--- src/rtl/uart_rx_ctrl_pkg.sv ---
`default_nettype none
// +----------------------------------------------------------------------------+
// | Module      : uart_rx_ctrl_pkg                                             |
// | Description : Shared types and constants for the UART receive sequencer.  |
// | Revision    : 1.0 - initial release                                        |
// +----------------------------------------------------------------------------+
package uart_rx_ctrl_pkg;

    typedef enum logic [2:0] {
        ST_IDLE   = 3'd0,
        ST_START  = 3'd1,
        ST_DATA   = 3'd2,
        ST_PARITY = 3'd3,
        ST_STOP   = 3'd4
    } rx_state_e;

    typedef enum logic [1:0] {
        CNT_HOLD = 2'd0,
        CNT_LOAD = 2'd1,
        CNT_INC  = 2'd2
    } cnt_mode_e;

    // Oversampling tick counts: mid start bit, last tick of a full bit period.
    localparam int START_MID = 7;
    localparam int BIT_LAST  = 15;

    // Maps a counter mode onto the {en, en_count} pair of the counter register.
    function automatic logic [1:0] cnt_drive(input cnt_mode_e mode);
        logic [1:0] drv;
        drv = 2'b00;
        case (mode)
            CNT_LOAD: drv = 2'b10;
            CNT_INC:  drv = 2'b11;
            default:  drv = 2'b00;
        endcase
        return drv;
    endfunction

endpackage
`default_nettype wire

--- src/rtl/uart_rx_ctrl_if.sv ---
`default_nettype none
// +----------------------------------------------------------------------------+
// | Module      : uart_rx_ctrl_if                                              |
// | Description : Counter-register handshake and received-word outputs.       |
// | Revision    : 1.0 - initial release                                        |
// +----------------------------------------------------------------------------+
interface uart_rx_ctrl_if #(
    parameter int CNT_W = 8,
    parameter int DBIT  = 8
);
    logic             cnt_en;
    logic             cnt_en_count;
    logic [CNT_W-1:0] cnt_d;
    logic [CNT_W-1:0] cnt_q;
    logic [DBIT-1:0]  dout;
    logic             rx_done_tick;
    logic             frame_err;
    logic             parity_err;

    modport master (
        input  cnt_q,
        output cnt_en, cnt_en_count, cnt_d,
        output dout, rx_done_tick, frame_err, parity_err
    );

    modport slave (
        output cnt_q,
        input  cnt_en, cnt_en_count, cnt_d,
        input  dout, rx_done_tick, frame_err, parity_err
    );
endinterface
`default_nettype wire

--- src/rtl/uart_rx_ctrl_rx_sync.sv ---
`default_nettype none
// +----------------------------------------------------------------------------+
// | Module      : rx_sync                                                      |
// | Description : Two-flop synchronizer for the serial line, resets to idle.  |
// | Revision    : 1.0 - initial release                                        |
// +----------------------------------------------------------------------------+
module rx_sync (
    input  wire logic clk,
    input  wire logic rst,
    input  wire logic d,
    output logic      q
);
    logic [1:0] sync_q;
    logic [1:0] sync_d;

    always_comb begin
        sync_d = {sync_q[0], d};
    end

    always_ff @(posedge clk or negedge rst) begin
        if (!rst) begin
            sync_q <= 2'b11;
        end else begin
            sync_q <= sync_d;
        end
    end

    assign q = sync_q[1];
endmodule
`default_nettype wire

--- src/rtl/uart_rx_ctrl.sv ---
`default_nettype none
// +----------------------------------------------------------------------------+
// | Module      : uart_rx_ctrl                                                 |
// | Description : 16x oversampled UART receive sequencer driving an external  |
// |               loadable counter. Optional parity: UART_PARITY_EN.           |
// | Revision    : 1.0 - initial release                                        |
// +----------------------------------------------------------------------------+
module uart_rx_ctrl
    import uart_rx_ctrl_pkg::*;
#(
    parameter int DBIT    = 8,
    parameter int SB_TICK = 16,
    parameter int CNT_W   = 8,
    parameter int PAR_ODD = 0
) (
    input  wire logic      clk,
    input  wire logic      rst,
    input  wire logic      rx,
    input  wire logic      s_tick,
    uart_rx_ctrl_if.master bus
);
    localparam int               N_W      = $clog2(DBIT);
    localparam logic [N_W-1:0]   N_LAST   = N_W'(DBIT - 1);
    localparam logic [CNT_W-1:0] CNT_MID  = CNT_W'(START_MID);
    localparam logic [CNT_W-1:0] CNT_LAST = CNT_W'(BIT_LAST);
    localparam logic [CNT_W-1:0] CNT_STOP = CNT_W'(SB_TICK - 1);

    logic            rx_s;
    rx_state_e       state_q, state_d;
    logic [N_W-1:0]  n_q, n_d;
    logic [DBIT-1:0] shift_q, shift_d;
    logic [DBIT-1:0] dout_q, dout_d;
    logic            done_q, done_d;
    logic            ferr_q, ferr_d;
    cnt_mode_e       mode;

`ifdef UART_PARITY_EN
    localparam logic PAR_SENSE = (PAR_ODD != 0);
    logic par_q, par_d;
    logic perr_q, perr_d;
`endif

    rx_sync u_rx_sync (
        .clk (clk),
        .rst (rst),
        .d   (rx),
        .q   (rx_s)
    );

    always_comb begin
        state_d = state_q;
        n_d     = n_q;
        shift_d = shift_q;
        dout_d  = dout_q;
        ferr_d  = ferr_q;
        done_d  = 1'b0;
        mode    = CNT_HOLD;
`ifdef UART_PARITY_EN
        par_d   = par_q;
        perr_d  = perr_q;
`endif
        case (state_q)
            ST_IDLE: begin
                if (!rx_s) begin
                    mode    = CNT_LOAD;
                    state_d = ST_START;
                end
            end
            ST_START: begin
                if (s_tick) begin
                    if (bus.cnt_q == CNT_MID) begin
                        if (!rx_s) begin
                            mode    = CNT_LOAD;
                            n_d     = '0;
                            state_d = ST_DATA;
                        end else begin
                            state_d = ST_IDLE;
                        end
                    end else begin
                        mode = CNT_INC;
                    end
                end
            end
            ST_DATA: begin
                if (s_tick) begin
                    if (bus.cnt_q == CNT_LAST) begin
                        mode    = CNT_LOAD;
                        shift_d = {rx_s, shift_q[DBIT-1:1]};
                        if (n_q == N_LAST) begin
`ifdef UART_PARITY_EN
                            state_d = ST_PARITY;
`else
                            state_d = ST_STOP;
`endif
                        end else begin
                            n_d = n_q + N_W'(1);
                        end
                    end else begin
                        mode = CNT_INC;
                    end
                end
            end
`ifdef UART_PARITY_EN
            ST_PARITY: begin
                if (s_tick) begin
                    if (bus.cnt_q == CNT_LAST) begin
                        mode    = CNT_LOAD;
                        par_d   = rx_s;
                        state_d = ST_STOP;
                    end else begin
                        mode = CNT_INC;
                    end
                end
            end
`endif
            ST_STOP: begin
                if (s_tick) begin
                    if (bus.cnt_q == CNT_STOP) begin
                        dout_d  = shift_q;
                        ferr_d  = ~rx_s;
                        done_d  = 1'b1;
`ifdef UART_PARITY_EN
                        perr_d  = (^shift_q) ^ par_q ^ PAR_SENSE;
`endif
                        state_d = ST_IDLE;
                    end else begin
                        mode = CNT_INC;
                    end
                end
            end
            default: begin
                state_d = ST_IDLE;
            end
        endcase
    end

    always_ff @(posedge clk or negedge rst) begin
        if (!rst) begin
            state_q <= ST_IDLE;
            n_q     <= '0;
            shift_q <= '0;
            dout_q  <= '0;
            done_q  <= 1'b0;
            ferr_q  <= 1'b0;
`ifdef UART_PARITY_EN
            par_q   <= 1'b0;
            perr_q  <= 1'b0;
`endif
        end else begin
            state_q <= state_d;
            n_q     <= n_d;
            shift_q <= shift_d;
            dout_q  <= dout_d;
            done_q  <= done_d;
            ferr_q  <= ferr_d;
`ifdef UART_PARITY_EN
            par_q   <= par_d;
            perr_q  <= perr_d;
`endif
        end
    end

    assign {bus.cnt_en, bus.cnt_en_count} = cnt_drive(mode);
    assign bus.cnt_d        = '0;
    assign bus.dout         = dout_q;
    assign bus.rx_done_tick = done_q;
    assign bus.frame_err    = ferr_q;
`ifdef UART_PARITY_EN
    assign bus.parity_err   = perr_q;
`else
    assign bus.parity_err   = 1'b0;
`endif

endmodule
`default_nettype wire

--- src/flat_wrapper.sv ---
// flat-port wrapper written by rule: the top's interface ports become plain ports
module uart_rx_ctrl_flat import uart_rx_ctrl_pkg::*;
#(
    parameter int DBIT    = 8,
    parameter int SB_TICK = 16,
    parameter int CNT_W   = 8,
    parameter int PAR_ODD = 0
)
  (clk, rst, rx, s_tick, bus_cnt_q, bus_cnt_en, bus_cnt_en_count, bus_cnt_d, bus_dout, bus_rx_done_tick, bus_frame_err, bus_parity_err);
  uart_rx_ctrl_if #(.CNT_W(CNT_W), .DBIT(DBIT)) bus_i ();
  input  wire logic clk;
  input  wire logic rst;
  input  wire logic rx;
  input  wire logic s_tick;
  input wire logic [$bits(bus_i.cnt_q)-1:0] bus_cnt_q;
  output wire logic [$bits(bus_i.cnt_en)-1:0] bus_cnt_en;
  output wire logic [$bits(bus_i.cnt_en_count)-1:0] bus_cnt_en_count;
  output wire logic [$bits(bus_i.cnt_d)-1:0] bus_cnt_d;
  output wire logic [$bits(bus_i.dout)-1:0] bus_dout;
  output wire logic [$bits(bus_i.rx_done_tick)-1:0] bus_rx_done_tick;
  output wire logic [$bits(bus_i.frame_err)-1:0] bus_frame_err;
  output wire logic [$bits(bus_i.parity_err)-1:0] bus_parity_err;
  assign bus_i.cnt_q = bus_cnt_q;
  assign bus_cnt_en = bus_i.cnt_en;
  assign bus_cnt_en_count = bus_i.cnt_en_count;
  assign bus_cnt_d = bus_i.cnt_d;
  assign bus_dout = bus_i.dout;
  assign bus_rx_done_tick = bus_i.rx_done_tick;
  assign bus_frame_err = bus_i.frame_err;
  assign bus_parity_err = bus_i.parity_err;
  uart_rx_ctrl #(.DBIT(DBIT), .SB_TICK(SB_TICK), .CNT_W(CNT_W), .PAR_ODD(PAR_ODD)) u_core (.clk(clk), .rst(rst), .rx(rx), .s_tick(s_tick), .bus(bus_i));
endmodule
--- config.mk ---
export PLATFORM = ihp-sg13g2
export DESIGN_NAME = uart_rx_ctrl_flat
export DESIGN_NICKNAME = d
export VERILOG_FILES = /design/src/rtl/uart_rx_ctrl_pkg.sv /design/src/rtl/uart_rx_ctrl_if.sv /design/src/rtl/uart_rx_ctrl_rx_sync.sv /design/src/rtl/uart_rx_ctrl.sv /design/src/flat_wrapper.sv
export SDC_FILE = /design/constraint.sdc
export NUM_CORES = 1
export LEC_CHECK = 0
export ABC_CLOCK_PERIOD_IN_PS = 1250
export BUFFER_PORTS_ARGS = -buffer_cell sg13g2_buf_2
export CORE_MARGIN = 24
export CORE_UTILIZATION = 53
export DETAILED_ROUTE_END_ITERATION = 7
export HOLD_SLACK_MARGIN = 0.03
export PLACE_DENSITY = 0.8
export SLEW_MARGIN = 10
export SYNTH_ARGS = -nofsm -noshare
export SYNTH_HDL_FRONTEND = slang
export SYNTH_SLANG_ARGS = --single-unit
export TNS_END_PERCENT = 1
--- constraint.sdc ---
create_clock -name clk -period 1.25 [get_ports clk]
set_input_delay 0.125 -clock clk [delete_from_list [all_inputs] [get_ports clk]]
set_output_delay 0.125 -clock clk [all_outputs]
set_load 0.05 [all_outputs]
-- Word-level counts from Yosys, hierarchy flattened
Cells that the tools add are included.
- reduce and logical (&&, ||, !) cells: 6
- multiplexer cells: 29
- equal/unequal tests: 18
- bitwise gates (word level): 1
- add/subtract/negate cells: 1
- operators with widths (operator ; number):
    3-bit two-way mux ; 14
    2-bit two-way mux ; 7
    2-bit inequality test (second input constant) ; 6
    3-bit one-hot mux with 4 select lines ; 1
    8-bit by 3-bit equality test with 1-bit output (second input constant) ; 1
    8-bit by 4-bit equality test with 1-bit output (second input constant) ; 1
    2-bit by 1-bit inequality test with 1-bit output (second input constant) ; 4
    2-bit one-hot mux with 4 select lines ; 1
    8-bit AND reduction ; 1
    7-bit AND reduction ; 1
    3-bit equality test (second input constant) ; 2
    3-bit one-hot mux with 2 select lines ; 1
    3-bit AND reduction ; 2
    1-bit two-way mux ; 4
    2-bit one-hot mux with 2 select lines ; 1
    3-bit by 1-bit adder with 3-bit output (second input constant) ; 1
    3-bit by 1-bit equality test with 1-bit output (second input constant) ; 1
    3-bit by 2-bit equality test with 1-bit output (second input constant) ; 1
    3-bit zero test ; 1
    2-bit by 1-bit equality test with 1-bit output (second input constant) ; 1
    2-bit equality test (second input constant) ; 1
    2-bit nonzero test ; 1
    1-bit inverter ; 1
- output and inout port bits: 21
- logic and storage cells: 62
- bits of input ports: 12
- flip-flop bits (word level): 26

-- Depth between registers and ports, before layout
- depth after elaboration: 6
- mapped depth: 6
- depth with buffers taken out: 5

-- By module
A second synthesis with hierarchy kept.
- cell total of the unflattened synthesis: 121
- area total of the unflattened synthesis: 2280.5 um^2
- modules (own cells, without submodules) (module ; times used ; area each (um^2) ; cells each ; seq. area each (um^2)):
    uart_rx_ctrl ; 1 ; 2168.1 ; 117 ; 1175.7
    rx_sync ; 1 ; 112.5 ; 4 ; 98.0

-- Worst setup path after synthesis
No wires, ideal clock.
- path kind: input-to-output
- start: input port bus_cnt_q[4]
- end: output port bus_cnt_en
- path buffers: 0
- stages on the path: 4
- setup slack: 0.212 ns
- required time: 1.125 ns
- arrival time: 0.913 ns
- cells stage by stage: or2_1 > nor4_2 > nand2_2 > nand3_1
- cells in the longest elaborated chain, start to end: 6
- elaborated cells between the ends (all ways): 12
- those cells by class: eq/ne: 4; mux: 8
- ends and longest elaborated chain (item ; line ; source):
    from (decl) ; flat_wrapper.sv:15 ; input wire logic [$bits(bus_i.cnt_q)-1:0] bus_cnt_q;
    8-bit by 4-bit equality test with 1-bit output / 8-bit by 3-bit equality test with 1-bit output (equally long branches) ; uart_rx_ctrl.sv:86, uart_rx_ctrl.sv:118, uart_rx_ctrl.sv:71 ;
    2-bit two-way mux, on equally long branches ; uart_rx_ctrl.sv:86, uart_rx_ctrl.sv:71, uart_rx_ctrl.sv:118 ;
    2-bit two-way mux, on equally long branches ; uart_rx_ctrl.sv:85, uart_rx_ctrl.sv:70, uart_rx_ctrl.sv:117 ;
    2-bit one-hot mux with 4 select lines * ; uart_rx_ctrl.sv:62 ; case (state_q)
    2-bit equality test / 2-bit by 1-bit equality test with 1-bit output (equally long branches) ; uart_rx_ctrl_pkg.sv:31 ; case (mode)
    2-bit one-hot mux with 2 select lines * ; uart_rx_ctrl_pkg.sv:31 ;
    to (decl) ; flat_wrapper.sv:16 ; output wire logic [$bits(bus_i.cnt_en)-1:0] bus_cnt_en;
Every way passes the cells marked *; elsewhere a longest branch is shown, timed or not.

-- Worst setup path after layout
- start: register u_core.state_q[2]
- end: output port bus_cnt_en_count
- cells in the longest elaborated chain, start to end: 4
- elaborated cells between the ends (all ways): 8
- those cells by class: eq/ne: 5; mux: 2; reduce/logical: 1
- ends and longest elaborated chain (item ; line ; source):
    from (decl) ; uart_rx_ctrl.sv:29 ; rx_state_e state_q, state_d;
    from (signal assigned) ; uart_rx_ctrl.sv:150 ; state_q <= state_d;
    3-bit equality test, or another cell as far along ; uart_rx_ctrl.sv:62 ;
    2-bit one-hot mux with 4 select lines * ; uart_rx_ctrl.sv:62 ;
    2-bit equality test / 2-bit by 1-bit equality test with 1-bit output (equally long branches) ; uart_rx_ctrl_pkg.sv:31 ;
    2-bit one-hot mux with 2 select lines * ; uart_rx_ctrl_pkg.sv:31 ;
    to (decl) ; flat_wrapper.sv:17 ; output wire logic [$bits(bus_i.cnt_en_count)-1:0] bus_cnt_en_count;
Marks and branches as above.

==> results.json <==
{
  "outcome": "finished clean",
  "cp.arrival_ns": 1.03,
  "vias_per_cell": 5.80,
  "root_buffer": "buf_2",
  "synthXorXnorAreaFrac_pct": 0,
  "wl_per_cell_um": 24.4,
  "power.density_nw_per_um2": 551,
  "drive_above_1_share_pct": 24.5,
  "drv_fanout": 0,
  "syn2layout_area_growth_pct": 15.2,
  "fmax_ghz": 0.867,
  "path_class": "register to output port",
  "syn_area_um2": 2360,
  "post-synth-top-count-cell": "dfrbpq_1",
  "htree_levels": 2,
  "synthSimpleGateAreaFrac_pct": 18.1,
  "wirelength_um": 3980,
  "hold_path.class": "primary input to async pin",
  "netlist_instances": 122,
  "synth_seq_area_share_pct": 54.0,
  "yosysTopAreaCell": "dfrbpq_1",
  "fin_cells": 163,
  "antenna_found_initial": 0,
  "place_congestion": 0.498,
  "grt_max_degree": 9,
  "portBuffers": 23,
  "fin_nets": 175,
  "ys_top_cells_by_area": "dfrbpq_1, mux2_1, o21ai_1, buf_1, nor2_1",
  "r2r_start": "u_core.state_q[0]$_DFFE_PN0P_",
  "slowest_stage": "dfrbpq_2",
  "synth_compound_area_share_pct": 6.38,
  "crit_buf_inv": 2,
  "vias": 946,
  "crit_end": "bus_cnt_en_count",
  "fin_ws_ns": 0.0970,
  "drtIter0Drc": 91,
  "drv_slew": 0,
  "muxShareOfSynthArea_pct": 14.6,
  "start_util_pct": 58.9,
  "taps": 0,
  "synth_comb_area_leader": "simple AND/OR/NAND/NOR gates",
  "cts_num_sinks": 26,
  "critPathRequiredTime_ns": 1.12,
  "yosys-top-cells-count": "dfrbpq_1, mux2_1, buf_1",
  "setup_viol": 0,
  "die_w_um": 115,
  "finalCritPeriodShare_pct": 92.2,
  "grt_use_total_pct": 4.39,
  "p_leak_nw": 95.1,
  "reg2reg_depth": 6,
  "ant_nets": 0,
  "clkSlewWorstSetupHoldPaths_ns": 0.07,
  "place_ws_ns": 0.112,
  "drc_errors": 0,
  "reg2reg_to": "u_core.shift_q[3]$_DFFE_PN0P_",
  "syn_area_per_cell_um2": 19.3,
  "synth.distinct_cells": 26,
  "synth.top_cell.area_share_pct": 54.0,
  "cp-start-kind": "register",
  "worstPathMaxFanout": 6,
  "io_pins": 33,
  "slew_headroom_pct": 91.2,
  "firstDrtPassIters": 4,
  "cp_slowest_stage_delay_ns": 0.24,
  "end_kind": "output port",
  "min_period_ns": 1.15,
  "worst_pin_slew_ns": 0.220,
  "synth_seq_cells": 26,
  "grt_pass1_wl_um": 6130,
  "cp_top_family": "flip-flops",
  "final_core_util_pct": 67.8,
  "rsz0062_at_grt": "no",
  "coreArea_um2": 4010,
  "rrSetupSlack_ns": 0.13,
  "hpwl_um": 3320,
  "max-cap-violations": 0,
  "cts_tree": "built",
  "die_area_um2": 13200,
  "hold_violations": 0,
  "worst_clock_skew_ns": 0.00554,
  "path_cells": "buf_2, nor2_1, a21oi_1, mux2_1, and3_1, buf_4",
  "gr-total-overflow": 0,
  "dp.cells": 154,
  "synth_top_flop_cell": "dfrbpq_1",
  "cts.path.max_buffers": 2,
  "die_y_um": 115,
  "path_depth": 6,
  "clock_latency_ns": 0.20,
  "rows": 16,
  "antenna_cells": 0,
  "ir_drop_uv": 2880,
  "numCtsBuffers": 5,
  "crit_start": "u_core.state_q[2]$_DFFE_PN0P_",
  "grt_pass1_vias": 1009,
  "finalSetupTns_ns": 0,
  "yosysWarningCount": 1
}
-- sequential cells by signal, indices dropped and copies added (netlist names) --
signal	count
u_core.bus.dout	8
u_core.bus.frame_err	1
u_core.bus.rx_done_tick	1
u_core.n_q	3
u_core.shift_q	8
u_core.state_q	3
u_core.u_rx_sync.sync_q	2
-- kinds of logic after synthesis --
family,Yosys count
multiplexers,19
flip-flops,26
buffers and inverters,17
other,1
AO/OA/AOI/OAI,16
AND/OR/NAND/NOR,43
-- stage by stage --
stage / hold WS (ns) / area (um2) / power, mW
after global routing: 0.110 / 2720 / 1.54
after CTS: 0.124 / 2700 / 1.50
after floorplan: 0.176 / 2420 / 1.24
final: 0.130 / 2720 / 1.50
after detailed placement: 0.196 / 2620 / 1.27
after global placement: 0.188 / 2620 / 1.27
-- report_power, final --
part,switching [mW],internal [mW]
combinational,0.0748,0.0355
clock,0.157,0.0851
sequential,0.0125,1.13
total,0.244,1.25
-- cells in the final DEF, fill, tap and decap left out, types with 3 or more instances in the layout --
cell	instances
nor3_1	3
a21oi_1	4
inv_1	5
tielo	9
nor2b_1	3
nor2_1	8
o21ai_1	9
dfrbpq_1	24
a22oi_1	3
nand2b_1	4
buf_1	11
nand2_1	6
buf_4	3
nand3b_1	4
buf_2	28
mux2_1	19
-- cell type report --
cell class	count	area (um2)
clock buffer	5	45.4
multi-input combinational	78	922
clock inverter	2	10.9
timing repair buffer	39	372
fill	197	1290
tie	9	65.3
inverter	4	23.6
sequential	26	1280
-- routing by layer --
layer	wire length, um	global-route usage [%]
Metal2	2180	11.3
Metal3	1750	6.78
Metal4	50	0
Metal5	0	0
-- worst min path at each step --
stage,startpoint,to,slack (ns)
6_report,rst,u_core.shift_q[7]$_DFFE_PN0P_,0.13
5_1_grt,rst,u_core.shift_q[7]$_DFFE_PN0P_,0.11
2_1_floorplan,rx,u_core.u_rx_sync.sync_q[0]$_DFF_PN1_,0.18
3_3_place_gp,u_core.u_rx_sync.sync_q[0]$_DFF_PN1_,u_core.u_rx_sync.sync_q[1]$_DFF_PN1_,0.19
3_5_place_dp,u_core.u_rx_sync.sync_q[0]$_DFF_PN1_,u_core.u_rx_sync.sync_q[1]$_DFF_PN1_,0.20
4_1_cts,rst,u_core.shift_q[7]$_DFFE_PN0P_,0.12
-- repair_timing --
item	in CTS	in global routing
endpoints found under the hold margin	1	0
gates cloned	0	0
pin swaps	1	0
hold buffers	1	0
resized for setup	0	7
setup buffers	1	0
endpoints found under the setup margin	1	2
Note: power is estimated with default switching activity, not from simulation.
